`config.mk`:
```
export PLATFORM = asap7
export DESIGN_NAME = mac_accum_requant
export DESIGN_NICKNAME = d
export VERILOG_FILES = /design/src/rtl/mac_accum_requant.sv
export SDC_FILE = /design/constraint.sdc
export NUM_CORES = 1
export LEC_CHECK = 0
export BUFFER_PORTS_ARGS = -buffer_cell BUFx2_ASAP7_75t_R
export CAP_MARGIN = 20
export CORE_MARGIN = 2
export CORE_UTILIZATION = 35
export CORNER = TC
export CTS_CLUSTER_SIZE = 16
export DETAILED_ROUTE_END_ITERATION = 12
export GPL_ROUTABILITY_DRIVEN = 0
export SKIP_LAST_GASP = 1
export SLEW_MARGIN = 0
export SYNTH_ARGS = -nofsm -noshare
export SYNTH_HDL_FRONTEND = slang
export SYNTH_SLANG_ARGS = --single-unit
```
`constraint.sdc`:
```
# times in ps, capacitances in fF
create_clock -name CLK -period 890 [get_ports CLK]
set_input_delay 89 -clock CLK [delete_from_list [all_inputs] [get_ports CLK]]
set_output_delay 89 -clock CLK [all_outputs]
set_load 2 [all_outputs]
```
`src/rtl/mac_accum_requant.sv`:
```
// Accumulates N signed MAC products, then rounds half-up, shifts and saturates
// the sum to WLQ bits behind a one-entry valid/ready output slot.
module mac_accum_requant #(
    parameter int WLIN  = 17,
    parameter int N     = 4,
    parameter int WLACC = 24,
    parameter int SHIFT = 6,
    parameter int WLQ   = 8
) (
    input  logic                   CLK,
    input  logic                   RST,
    input  logic                   in_valid,
    input  logic signed [WLIN-1:0] in_data,
    output logic                   in_ready,
    output logic                   out_valid,
    output logic signed [WLQ-1:0]  out_data,
    output logic                   out_sat,
    input  logic                   out_ready
);

    localparam int CW = (N > 1) ? $clog2(N) : 1;
    // Two guard bits: one for the final add, one so the rounding offset cannot overflow.
    localparam int WS = WLACC + 2;
    localparam logic signed [WS-1:0] HALF = WS'(1) <<< (SHIFT - 1);
    localparam logic signed [WS-1:0] QMAX = {{(WS-WLQ+1){1'b0}}, {(WLQ-1){1'b1}}};
    localparam logic signed [WS-1:0] QMIN = {{(WS-WLQ+1){1'b1}}, {(WLQ-1){1'b0}}};

    logic signed [WLACC-1:0] acc_q, acc_d;
    logic [CW-1:0]           cnt_q, cnt_d;
    logic                    valid_q, valid_d;
    logic signed [WLQ-1:0]   data_q, data_d;
    logic                    sat_q, sat_d;

    logic                    last;
    logic                    accept;
    logic signed [WS-1:0]    sum;
    logic signed [WS-1:0]    rnd;
    logic signed [WS-1:0]    r;
    logic                    clip;
    logic signed [WLQ-1:0]   q;

    assign last     = (cnt_q == CW'(N - 1));
    assign in_ready = !last || !valid_q || out_ready;
    assign accept   = in_valid && in_ready;

    assign out_valid = valid_q;
    assign out_data  = data_q;
    assign out_sat   = sat_q;

    always_comb begin
        sum  = WS'(acc_q) + WS'(in_data);
        rnd  = sum + HALF;
        r    = rnd >>> SHIFT;
        clip = (r > QMAX) || (r < QMIN);
        q    = clip ? {r[WS-1], {(WLQ-1){~r[WS-1]}}} : r[WLQ-1:0];
    end

    always_comb begin
        acc_d   = acc_q;
        cnt_d   = cnt_q;
        valid_d = valid_q;
        data_d  = data_q;
        sat_d   = sat_q;
        if (valid_q && out_ready) begin
            valid_d = 1'b0;
        end
        if (accept) begin
            if (last) begin
                acc_d   = '0;
                cnt_d   = '0;
                valid_d = 1'b1;
                data_d  = q;
                sat_d   = clip;
            end else begin
                acc_d = acc_q + WLACC'(in_data);
                cnt_d = cnt_q + 1'b1;
            end
        end
    end

    always_ff @(posedge CLK or posedge RST) begin
        if (RST) begin
            acc_q   <= '0;
            cnt_q   <= '0;
            valid_q <= 1'b0;
            data_q  <= '0;
            sat_q   <= 1'b0;
        end else begin
            acc_q   <= acc_d;
            cnt_q   <= cnt_d;
            valid_q <= valid_d;
            data_q  <= data_d;
            sat_q   <= sat_d;
        end
    end

endmodule
```
# Word-level counts from Yosys, hierarchy flattened
# Cells that the tools add are included.
[totals]
register_bits = 36
inputBits = 21
out_inout_bits = 11
elab_cells = 27
[classes]
add_sub_neg = 4
magnitude_cmp = 2
n_eq_ne = 1
mux = 6
bitwise = 1
n_reduce_logical = 8
[op_table]
columns = ["op", "n"]
rows = [
  ["$add A25 B7 Y26 const B", 1],
  ["$add A24 B17 Y25", 1],
  ["$add A24 B17 Y24", 1],
  ["$mux W24", 1],
  ["$gt A20 B8 Y1 const B", 1],
  ["$lt A20 B8 Y1 const B", 1],
  ["$mux W8", 1],
  ["$logic_or A1 B1 Y1", 3],
  ["$mux W1", 3],
  ["$add A2 B1 Y2 const B", 1],
  ["$eq A2 B2 Y1 const B", 1],
  ["$logic_and A1 B1 Y1", 2],
  ["$logic_not A1 Y1", 2],
  ["$mux W2", 1],
  ["$reduce_and A2 Y1", 1],
  ["$not A1 Y1", 1],
]

# Logic depth before layout (Yosys ltp)
# Gate-level depths: netlist of run 1.
[depth]
ltp_word = 6
ltp_mapped = 15
depth_no_buf = 14

# Worst setup path before layout of run 1
# No wires, ideal clock.
[synth_timing]
path_kind = "register -> register"
startpoint = "reg acc_q[7]"
endpoint = "reg data_q[1] (netlist: out_data[1])"
setup_ps = 21.2
arrival_time_ps = 540.1
required_time_ps = 868.8
path_slack_ps = 328.7
path_stages_with_launch = 14
n_path_buf = 1
synth_period_minus_slack_ps = 561.3
cell_sequence = "DFFASRHQNx1 INVx1 NAND2x1 FAx1 AND2x2 AND4x1 AOI221x1 OA211x2 OA33x2 XOR2x2 AND5x2 AO32x1 BUFx6f AO221x2"
[synth_between]
elab_chain_cells = 5
word_cells_on_any_way = 7
cone_classes = "add/sub: 2; order compare: 2; mux: 1; bitwise: 1; reduce/logical: 1"
[synth_lines]
columns = ["element", "line_no", "text"]
rows = [
  ["start: declaration", "28", "logic signed [WLACC-1:0] acc_q, acc_d;"],
  ["start signal: assignment", "83", "acc_q <= '0;"],
  ["start signal: assignment", "89", "acc_q <= acc_d;"],
  ["$add A24 B17 Y25 *", "51", "sum = WS'(acc_q) + WS'(in_data);"],
  ["$add A25 B7 Y26 *", "52", "rnd = sum + HALF;"],
  ["$gt A20 B8 Y1 or $lt A20 B8 Y1 (tied branches)", "54", "clip = (r > QMAX) || (r < QMIN);"],
  ["$logic_or A1 B1 Y1", "54", ""],
  ["$mux W8 *", "55", "q = clip ? {r[WS-1], {(WLQ-1){~r[WS-1]}}} : r[WLQ-1:0];"],
  ["end signal: assignment", "92", "data_q <= data_d;"],
  ["end: declaration", "31", "logic signed [WLQ-1:0] data_q, data_d;"],
]
# Every way passes the cells marked *; elsewhere a longest branch is shown, timed or not.
# A chain may end at the register's enable or synchronous reset.

# Worst setup path in the final report of run 1
[layout_timing]
startpoint = "reg acc_q[9]"
endpoint = "reg data_q[3] (netlist: out_data[3])"
# Same word-level chain as after synthesis.

==> impl_metrics.py, run 1 <==
metrics = {
    "critical_path": {
        "reg2reg_depth": 12,
        "worstPathRequired_ps": 933,
        "arrival_ps": 663,
        "crit_type": "register to register",
        "start_kind": "register",
        "r2r_end": "out_data[3]",
        "rrSetupSlack_ps": 269,
        "r2r_start": "acc_q[9]",
        "endpoint_kind": "register",
        "crit_fanout": 8,
    },
    "clock_network": {
        "cts_tree": "built",
        "cts_made_buffers": 5,
        "postCtsSetupBuffers": 0,
        "ctsHoldBuffers": 0,
        "clk_latency_ps": 59,
        "post_cts_resize_count": 0,
        "cts_buffer_depth": 2,
        "clkSinkCount": 36,
        "htree_levels": 2,
        "path_clk_slew_ps": 25,
        "root_buffer": "BUFx4",
    },
    "hold_path": {
        "hp-class": "input pin to register",
        "hp-start": "out_ready",
        "whs_path_depth": 2,
        "hold_end": "out_valid",
    },
    "flow_run": {
        "max_cap_violations": 0,
    },
    "drt": {
        "via_count": 5420,
        "drc": 0,
        "dr.pass1.iters": 4,
        "vias_per_cell": 7.45,
        "ant_nets": 0,
        "dr.first_iter.drc_count": 138,
        "wl_per_cell_um": 2.23,
        "drt-total-wl_um": 1620,
    },
    "sta": {
        "tightest_slew_ps": 219,
        "finalCritPeriodShare_pct": 69.7,
        "slew_viol_final": 0,
        "fin_crit_ps": 621,
        "hold_viol": 0,
        "rsz0062_at_grt": "no",
        "clock.fmax_mhz": 1610,
        "relSlewSlack_pct": 31.5,
        "finalClockSkew_ps": 3.42,
        "setup_violations": 0,
        "fin_tns_setup_ps": 0,
    },
    "yosys": {
        "seq_area_frac_synth_pct": 19.3,
        "yosysUniqueCellTypes": 49,
        "netlist_area_um2": 70.9,
        "synthFlopType": "DFFASRHQNx1",
        "syn_inst": 575,
        "yosysWarnings": 1,
        "syn_avg_cell_area_um2": 0.123,
        "synthArstFlopShare_pct": 100,
        "synth_seq_cells": 36,
    },
    "power_and_ir_drop": {
        "p_leak_nw": 51.4,
        "power_density_nw_per_um2": 8360,
        "irDropWorstVdd_mv": 1.46,
    },
    "finish": {
        "stdcell_count": 728,
        "nets": 656,
        "n_antenna_cell": 0,
        "nFillCells": 998,
        "area_growth_syn_to_layout_pct": 8.02,
        "drive_above_1_share_pct": 34.3,
    },
    "place": {
        "port_buffers": 31,
        "hpwl_um": 1270,
        "place_inst": 720,
    },
    "die": {
        "ios": 32,
        "core_um2": 199,
        "rows": 52,
        "die_area_um2": 332,
        "die_h_um": 18.2,
        "die_x_um": 18.2,
        "floorplan.initialDensity_pct": 35.7,
    },
    "global_routing": {
        "grt_pass1_wl_um": 2520,
        "globalRoute.totalOverflow": 0,
        "grt_util_all_layers_pct": 5.88,
        "grt_pass1_vias": 4903,
        "grt_max_degree": 37,
    },
    "run_status": {
        "status": "finished, final reports clean",
    },
}
stage by stage:
stage / hold slack (ps) / total power, mW / setup WS (ps) / utilization (%) / instance area (um2)
2_1_floorplan: 56.6 / 0.552 / 329 / - / 72.4
3_3_place_gp: 60.1 / 0.600 / 227 / 38.1 / 75.7
3_5_place_dp: 59.2 / 0.605 / 214 / 38.1 / 75.7
4_1_cts: 36.0 / 0.640 / 275 / 38.5 / 76.6
5_1_grt: 35.6 / 0.668 / 245 / 38.5 / 76.6
6_report: 37.2 / 0.640 / 269 / 38.5 / 76.6
worst max-delay path: stages (launching register included):
cell and delay, ps:
DFFASRHQNx1 70, INVx1 23, NAND2x1 22, FAx1 125
OA211x2 85, OA211x2 42, AND2x2 25, AO32x1 33
OR3x1 39, NOR2x1 17, AND5x2 39, AO32x1 46
AO221x2 37
registers in the layout, indices dropped and copies added, names as in the netlist:
name	cells
cnt_q	2
out_valid	1
out_sat	1
out_data	8
acc_q	24
placed cells by master (no fill, tap or decap), drive strengths merged, types with 2 or more instances in the layout:
cell	netlist	routed
INV	69	71
XNOR2	54	54
AO21	49	49
AND2	46	46
BUF	26	38
DFFASRHQN	36	36
TIEHI	1	36
AND3	34	34
NAND2	30	30
OAI21	24	24
NOR2	16	16
AND4	16	16
AOI21	15	15
OA21	15	15
OR3	15	15
XOR2	14	14
FA	12	12
OA211	11	11
OR4	11	11
OR2	10	10
AO32	10	10
AO221	9	9
AO22	7	7
AOI211	6	6
OAI22	6	6
NOR3	6	6
AND5	4	4
AO211	3	3
MAJ	2	2
OR5	2	2
AO31	2	2
AOI22	2	2
AOI221	2	2
OA33	2	2
NAND3	2	2
OA22	2	2
where the power goes:
group	switching [mW]	internal (mW)
registers	0.0357	0.0771
clock network	0.0188	0.0159
logic	0.253	0.240
cell type report:
class	count	area, um2	share of cell area [%]
Tie cell	36	1.57	2.06
Sequential cell	36	13.6	17.8
Timing Repair Buffer	32	2.35	3.07
Clock inverter	2	0.160	0.209
Clock buffer	6	0.714	0.933
Tap cell	104	3.03	3.96
Inverter	69	3.08	4.02
Multi-Input combinational cell	443	52.0	67.9
per-layer routing:
metal  GRT usage (%)  routed length (um)  up-vias
M4              1.37                 124       25
M6                 0                   0        2
M7                 0                   0        -
M1                 -                   -     2057
M2              13.8                 648     3058
M3              11.9                 803      275
M5              1.42                  42        3
logic make-up after synthesis:
logic type / count (synthesis) / share of synthesized area, %
buffers and inverters: 95 / 7.30
XOR/XNOR: 68 / 15.4
other: 1 / 0.0617
adder cells (fa/ha/maj): 14 / 3.83
AND/OR/NAND/NOR: 192 / 25.6
AO/OA/AOI/OAI: 169 / 28.5
flip-flops: 36 / 19.3
how the worst max path moves through the flow:
stage	endpoint	slack, ps	cells past startpoint	start
after detailed placement	out_data[3]	214	11	in_data[16]
after CTS	out_data[3]	275	12	acc_q[9]
after global routing	out_data[3]	245	13	acc_q[13]
final	out_data[3]	269	12	acc_q[9]
after floorplan	out_data[1]	329	13	acc_q[7]
after global placement	out_data[2]	227	11	in_data[16]
synth_stat cells, types with 7 or more instances:
cell | count | area, um2
AOI21x1 | 15 | 1.75
OR2x2 | 10 | 0.875
AND2x2 | 46 | 4.02
NAND2x1 | 30 | 2.62
AO22x1 | 7 | 0.919
BUFx2 | 22 | 1.60
OA21x2 | 15 | 1.53
NOR2x1 | 16 | 1.40
AND4x1 | 15 | 1.53
XNOR2x2 | 51 | 8.18
DFFASRHQNx1 | 36 | 13.6
FAx1 | 12 | 2.45
OAI21x1 | 24 | 2.80
AND3x1 | 34 | 2.97
XOR2x2 | 14 | 2.25
OR3x1 | 14 | 1.22
OA211x2 | 11 | 1.28
OR4x1 | 11 | 1.12
AO21x1 | 49 | 4.29
INVx1 | 65 | 2.84
AO32x1 | 10 | 1.17
Note: power is estimated with default switching activity, not from simulation.
==> inputs of run 2 (changes only) <==
- clock period: 890 -> 608 ps (I/O delays scaled with it)
==> impl_metrics.py, run 2 (synthesized netlist as in run 1, its figures left out) <==
metrics = {
    "global_routing": {
        "grt_pass1_wl_um": 2510,
        "globalRoute.totalOverflow": 0,
        "grt_pass1_vias": 4881,
        "grt_max_degree": 37,
        "grt_util_all_layers_pct": 5.86,
    },
    "sta": {
        "tightest_slew_ps": 220,
        "relSlewSlack_pct": 31.2,
        "fin_crit_ps": 582,
        "finalCritPeriodShare_pct": 95.7,
        "setup_ws_ps": 26.1,
        "rsz0062_at_grt": "no",
        "holdWs_ps": 9.76,
        "slew_viol_final": 0,
        "finalClockSkew_ps": 3.82,
        "hold_viol": 0,
        "clock.fmax_mhz": 1720,
        "setup_violations": 0,
    },
    "power_and_ir_drop": {
        "internal_power_mw": 0.506,
        "irDropWorstVdd_mv": 2.25,
        "pwr-share-seq_pct": 16.7,
        "p_switching_mw": 0.455,
        "p_leak_nw": 53.0,
        "p_sw_share_pct": 47.4,
        "power_density_nw_per_um2": 12400,
        "p_clk_share_pct": 5.3,
        "pwr-share-comb_pct": 78.0,
    },
    "finish": {
        "nFillCells": 1027,
        "drive_above_1_share_pct": 35.9,
        "seqCellArea_um2": 13.6,
        "layout_commonest_cell": "INVx1",
        "final_util_pct": 39.2,
        "stdcell_count": 742,
        "multi_input_area_um2": 52.0,
        "final_cell_mix": "INVx1 (65), XNOR2x2 (51), AO21x1 (49)",
        "nets": 670,
        "n_antenna_cell": 0,
        "largest_reg_flops": 24,
        "area_growth_syn_to_layout_pct": 9.77,
        "largest_register": "acc_q",
    },
    "critical_path": {
        "crit_family": "compound AO/OA/AOI/OAI gates",
        "arrival_ps": 624,
        "worstPathRequired_ps": 650,
        "start_kind": "register",
        "cp_cell_sequence": "INVx1, NAND2x1, INVx1, FAx1, INVx1, AND2x2, AND4x1, AOI221x1, OA211x2, OA33x2, XOR2x2, AND5x2, AO32x2, AO221x2",
        "reg2reg_depth": 14,
        "cp_num_buf_inv": 3,
        "worst_path_largest_cell_delay_ps": 80,
        "cpMostUsedCell": "INVx1",
        "rrSetupSlack_ps": 26,
        "r2r_start": "acc_q[6]",
        "endpoint_kind": "register",
        "crit_start": "acc_q[6]",
        "cp.depth": 14,
        "crit_type": "register to register",
        "crit_path_top_delay_cell": "DFFASRHQNx1",
        "crit_end": "out_data[5]",
        "r2r_end": "out_data[5]",
        "crit_fanout": 8,
    },
    "drt": {
        "wl_per_cell_um": 2.19,
        "wl_m4_um": 110,
        "via_count": 5478,
        "dr.pass1.iters": 4,
        "dr.first_iter.drc_count": 132,
        "ant_nets": 0,
        "drc": 0,
        "vias_per_cell": 7.38,
        "drt-total-wl_um": 1620,
        "wl_m3_um": 796,
        "wl_m2_um": 686,
    },
    "clock_network": {
        "clkSinkCount": 36,
        "clk_latency_ps": 59,
        "cts_tree": "built",
        "cts_buffer_depth": 2,
        "path_clk_slew_ps": 25,
        "htree_levels": 2,
        "root_buffer": "BUFx4",
        "cts_made_buffers": 5,
    },
    "hold_path": {
        "hp-start": "out_ready",
        "hp-class": "input pin to register",
    },
    "die": {
        "floorplan.initialDensity_pct": 35.7,
        "die_area_um2": 332,
        "ios": 32,
        "core_um2": 199,
        "die_h_um": 18.2,
        "rows": 52,
        "die_x_um": 18.2,
    },
    "flow_run": {
        "max_cap_violations": 0,
    },
    "place": {
        "pre_cts_slack_ps": -1.50,
        "port_buffers": 31,
        "hpwl_um": 1270,
        "place_inst": 726,
    },
    "run_status": {
        "status": "finished, final reports clean",
    },
}
-- run 2: timing repair --
item                                    in CTS  in global routing
resized for setup                            0                  1
hold buffers                                 0                  0
endpoints found under the setup margin       5                  8
pin swaps                                    1                  4
hold endpoints to repair                     0                  0
setup buffers                                2                  6
-- run 2: how the worst min path moves through the flow --
stage               cells past startpoint          end
finish                                  2    out_valid
global route                            2    out_valid
CTS                                     2    out_valid
detailed placement                      1  out_data[7]
global placement                        1  out_data[7]
floorplan                               1  out_data[7]
-- run 2: stage by stage --
step           total power [mW]  cell area (um2)  TNS, ps
6_report                  0.961             77.8        0
5_1_grt                    1.00             77.8        0
4_1_cts                   0.949             77.3        0
3_5_place_dp              0.893             76.2    -1.99
3_3_place_gp              0.886             76.2        0
2_1_floorplan             0.808             72.4        0
-- run 2: area by class of cell --
cell class / count / area share [%]
sequential: 36 / 17.5
timing repair buffer: 46 / 4.59
clock buffer: 6 / 0.918
multi-input combinational: 443 / 66.9
inverter: 69 / 3.95
tap: 104 / 3.90
clock inverter: 2 / 0.206
tie: 36 / 2.02
-- run 2: layer usage --
metal  track usage, %  share of wire (%)
M2               14.1                 42
M7                  0                  0
M5               1.09                1.7
M6                  0                  0
M3               11.7                 49
M4               1.48                6.8
-- run 2: power by group through the flow --
stage	registers (mW)	clock network, mW	logic, mW
final	0.160	0.0510	0.750
after global routing	0.163	0.0549	0.782
after CTS	0.160	0.0528	0.736
after detailed placement	0.162	0	0.730
after global placement	0.161	0	0.725
after floorplan	0.144	0	0.664
==> inputs of run 3 (changes only) <==
- MAX_ROUTING_LAYER: unset -> M5
- clock period: 608 -> 715 ps (I/O delays scaled with it)
==> impl_metrics.py, run 3 (synthesized netlist as in run 1, its figures left out) <==
metrics = {
    "run_status": {
        "status": "finished, final reports clean",
    },
    "clock_network": {
        "cts_made_buffers": 5,
        "path_clk_slew_ps": 24,
        "ctsHoldBuffers": 0,
        "post_cts_resize_count": 0,
        "postCtsSetupBuffers": 0,
        "clk_latency_ps": 59,
        "htree_levels": 2,
        "cts_buffer_depth": 2,
        "clkSinkCount": 36,
        "root_buffer": "BUFx4",
        "cts_tree": "built",
    },
    "finish": {
        "largest_reg_flops": 24,
        "multi_input_area_um2": 52.0,
        "seqCellArea_um2": 13.6,
        "nets": 657,
        "layout_commonest_cell": "INVx1",
        "area_growth_syn_to_layout_pct": 8.14,
        "n_antenna_cell": 0,
        "largest_register": "acc_q",
        "nFillCells": 984,
        "stdcell_count": 729,
        "final_cell_mix": "INVx1 (65), XNOR2x2 (51), AO21x1 (49)",
        "drive_above_1_share_pct": 34.4,
    },
    "die": {
        "die_x_um": 18.2,
        "core_um2": 199,
        "floorplan.initialDensity_pct": 35.7,
        "die_area_um2": 332,
        "die_h_um": 18.2,
        "rows": 52,
        "ios": 32,
    },
    "critical_path": {
        "arrival_ps": 658,
        "crit_path_top_delay_cell": "FAx1",
        "worstPathRequired_ps": 757,
        "crit_family": "compound AO/OA/AOI/OAI gates",
        "cp_cell_sequence": "INVx1, NAND2x1, FAx1, AND2x2, AND4x1, AOI221x1, OA211x2, OA33x2, XOR2x2, AND5x2, AO32x1, AO221x2",
        "crit_type": "register to register",
        "start_kind": "register",
        "cp_num_buf_inv": 1,
        "endpoint_kind": "register",
        "crit_fanout": 8,
        "worst_path_largest_cell_delay_ps": 106,
    },
    "sta": {
        "clock.fmax_mhz": 1620,
        "tightest_slew_ps": 220,
        "fin_crit_ps": 616,
        "fin_tns_setup_ps": 0,
        "finalCritPeriodShare_pct": 86.2,
        "relSlewSlack_pct": 31.2,
        "hold_viol": 0,
        "slew_viol_final": 0,
        "finalClockSkew_ps": 3.80,
        "setup_violations": 0,
        "rsz0062_at_grt": "no",
    },
    "power_and_ir_drop": {
        "p_sw_share_pct": 47.9,
        "pwr-share-seq_pct": 17.7,
        "power_density_nw_per_um2": 10400,
        "irDropWorstVdd_mv": 2.16,
        "internal_power_mw": 0.414,
        "p_clk_share_pct": 5.4,
        "pwr-share-comb_pct": 76.9,
        "p_leak_nw": 51.5,
        "p_switching_mw": 0.380,
    },
    "global_routing": {
        "use_m2_pct": 13.8,
        "grt_max_degree": 37,
        "grt_util_all_layers_pct": 7.54,
        "use_m3_pct": 11.5,
        "grtUsagem4_pct": 1.32,
        "grt_most_used_layer": "M2",
        "grt_pass1_wl_um": 2490,
        "grt_pass1_vias": 4867,
        "globalRoute.totalOverflow": 0,
    },
    "drt": {
        "drt-total-wl_um": 1590,
        "wl_per_cell_um": 2.19,
        "drc": 0,
        "via_count": 5368,
        "ant_nets": 0,
        "dr.first_iter.drc_count": 145,
        "vias_per_cell": 7.36,
        "wl_m4_um": 128,
        "wl_m3_um": 771,
        "wl_m2_um": 655,
        "dr.pass1.iters": 4,
    },
    "flow_run": {
        "max_cap_violations": 0,
    },
    "place": {
        "hpwl_um": 1250,
        "port_buffers": 31,
        "place_inst": 721,
    },
    "hold_path": {
        "hp-class": "input pin to register",
    },
}
==> run 3: cell types whose count changed in the layout (fill, tap and decap cells not counted) <==
cell,change
BUFx3,-13
AO32x1,+1
AO32x2,-1
==> run 3: through the flow <==
stage	area, um2	utilization [%]	total power, mW	worst slack (ps)	hold slack (ps)
2_1_floorplan	72.4	-	0.687	154	56.6
3_3_place_gp	75.8	38.2	0.746	104	59.2
3_5_place_dp	75.8	38.2	0.751	99.6	59.4
4_1_cts	76.7	38.6	0.796	101	19.3
5_1_grt	76.7	38.6	0.828	75.7	18.1
6_report	76.7	38.6	0.795	98.5	21.1
==> run 3: final cells by class <==
class | instances | area share (%)
multi-input cells | 443 | 67.9
inverters | 69 | 4.01
tie cells | 36 | 2.05
repair buffers | 33 | 3.18
well taps | 104 | 3.96
flip-flops and latches | 36 | 17.8
clock inverters | 2 | 0.209
clock buffers | 6 | 0.932
==> run 3: worst paths after layout <==
kind / startpoint / endpoint / slack, ps / cells past startpoint
setup / recovery: acc_q[7] / out_data[6] / 99 / 12
hold / removal: out_ready / out_valid / 21 / 2
setup reg to reg: acc_q[7] / out_data[6] / 99 / 12
hold reg to reg: out_data[7] / out_data[7] / 58 / 1
max in group asynchronous: RST / acc_q[13] / 634 / 3
min in group asynchronous: RST / out_valid / 49 / 3
==> run 3: power by group through the flow <==
stage / registers [mW] / logic (mW) / clock network, mW
after floorplan: 0.122 / 0.565 / 0
after global placement: 0.141 / 0.605 / 0
after detailed placement: 0.142 / 0.609 / 0
after CTS: 0.140 / 0.611 / 0.0447
after global routing: 0.143 / 0.639 / 0.0465
final: 0.140 / 0.611 / 0.0431
==> run 3: metal layers <==
layer,up-vias,share of wire (%)
M7,-,0
M6,0,0
M5,0,2.4
M4,27,8.0
M3,271,48
M2,3012,41
M1,2058,-
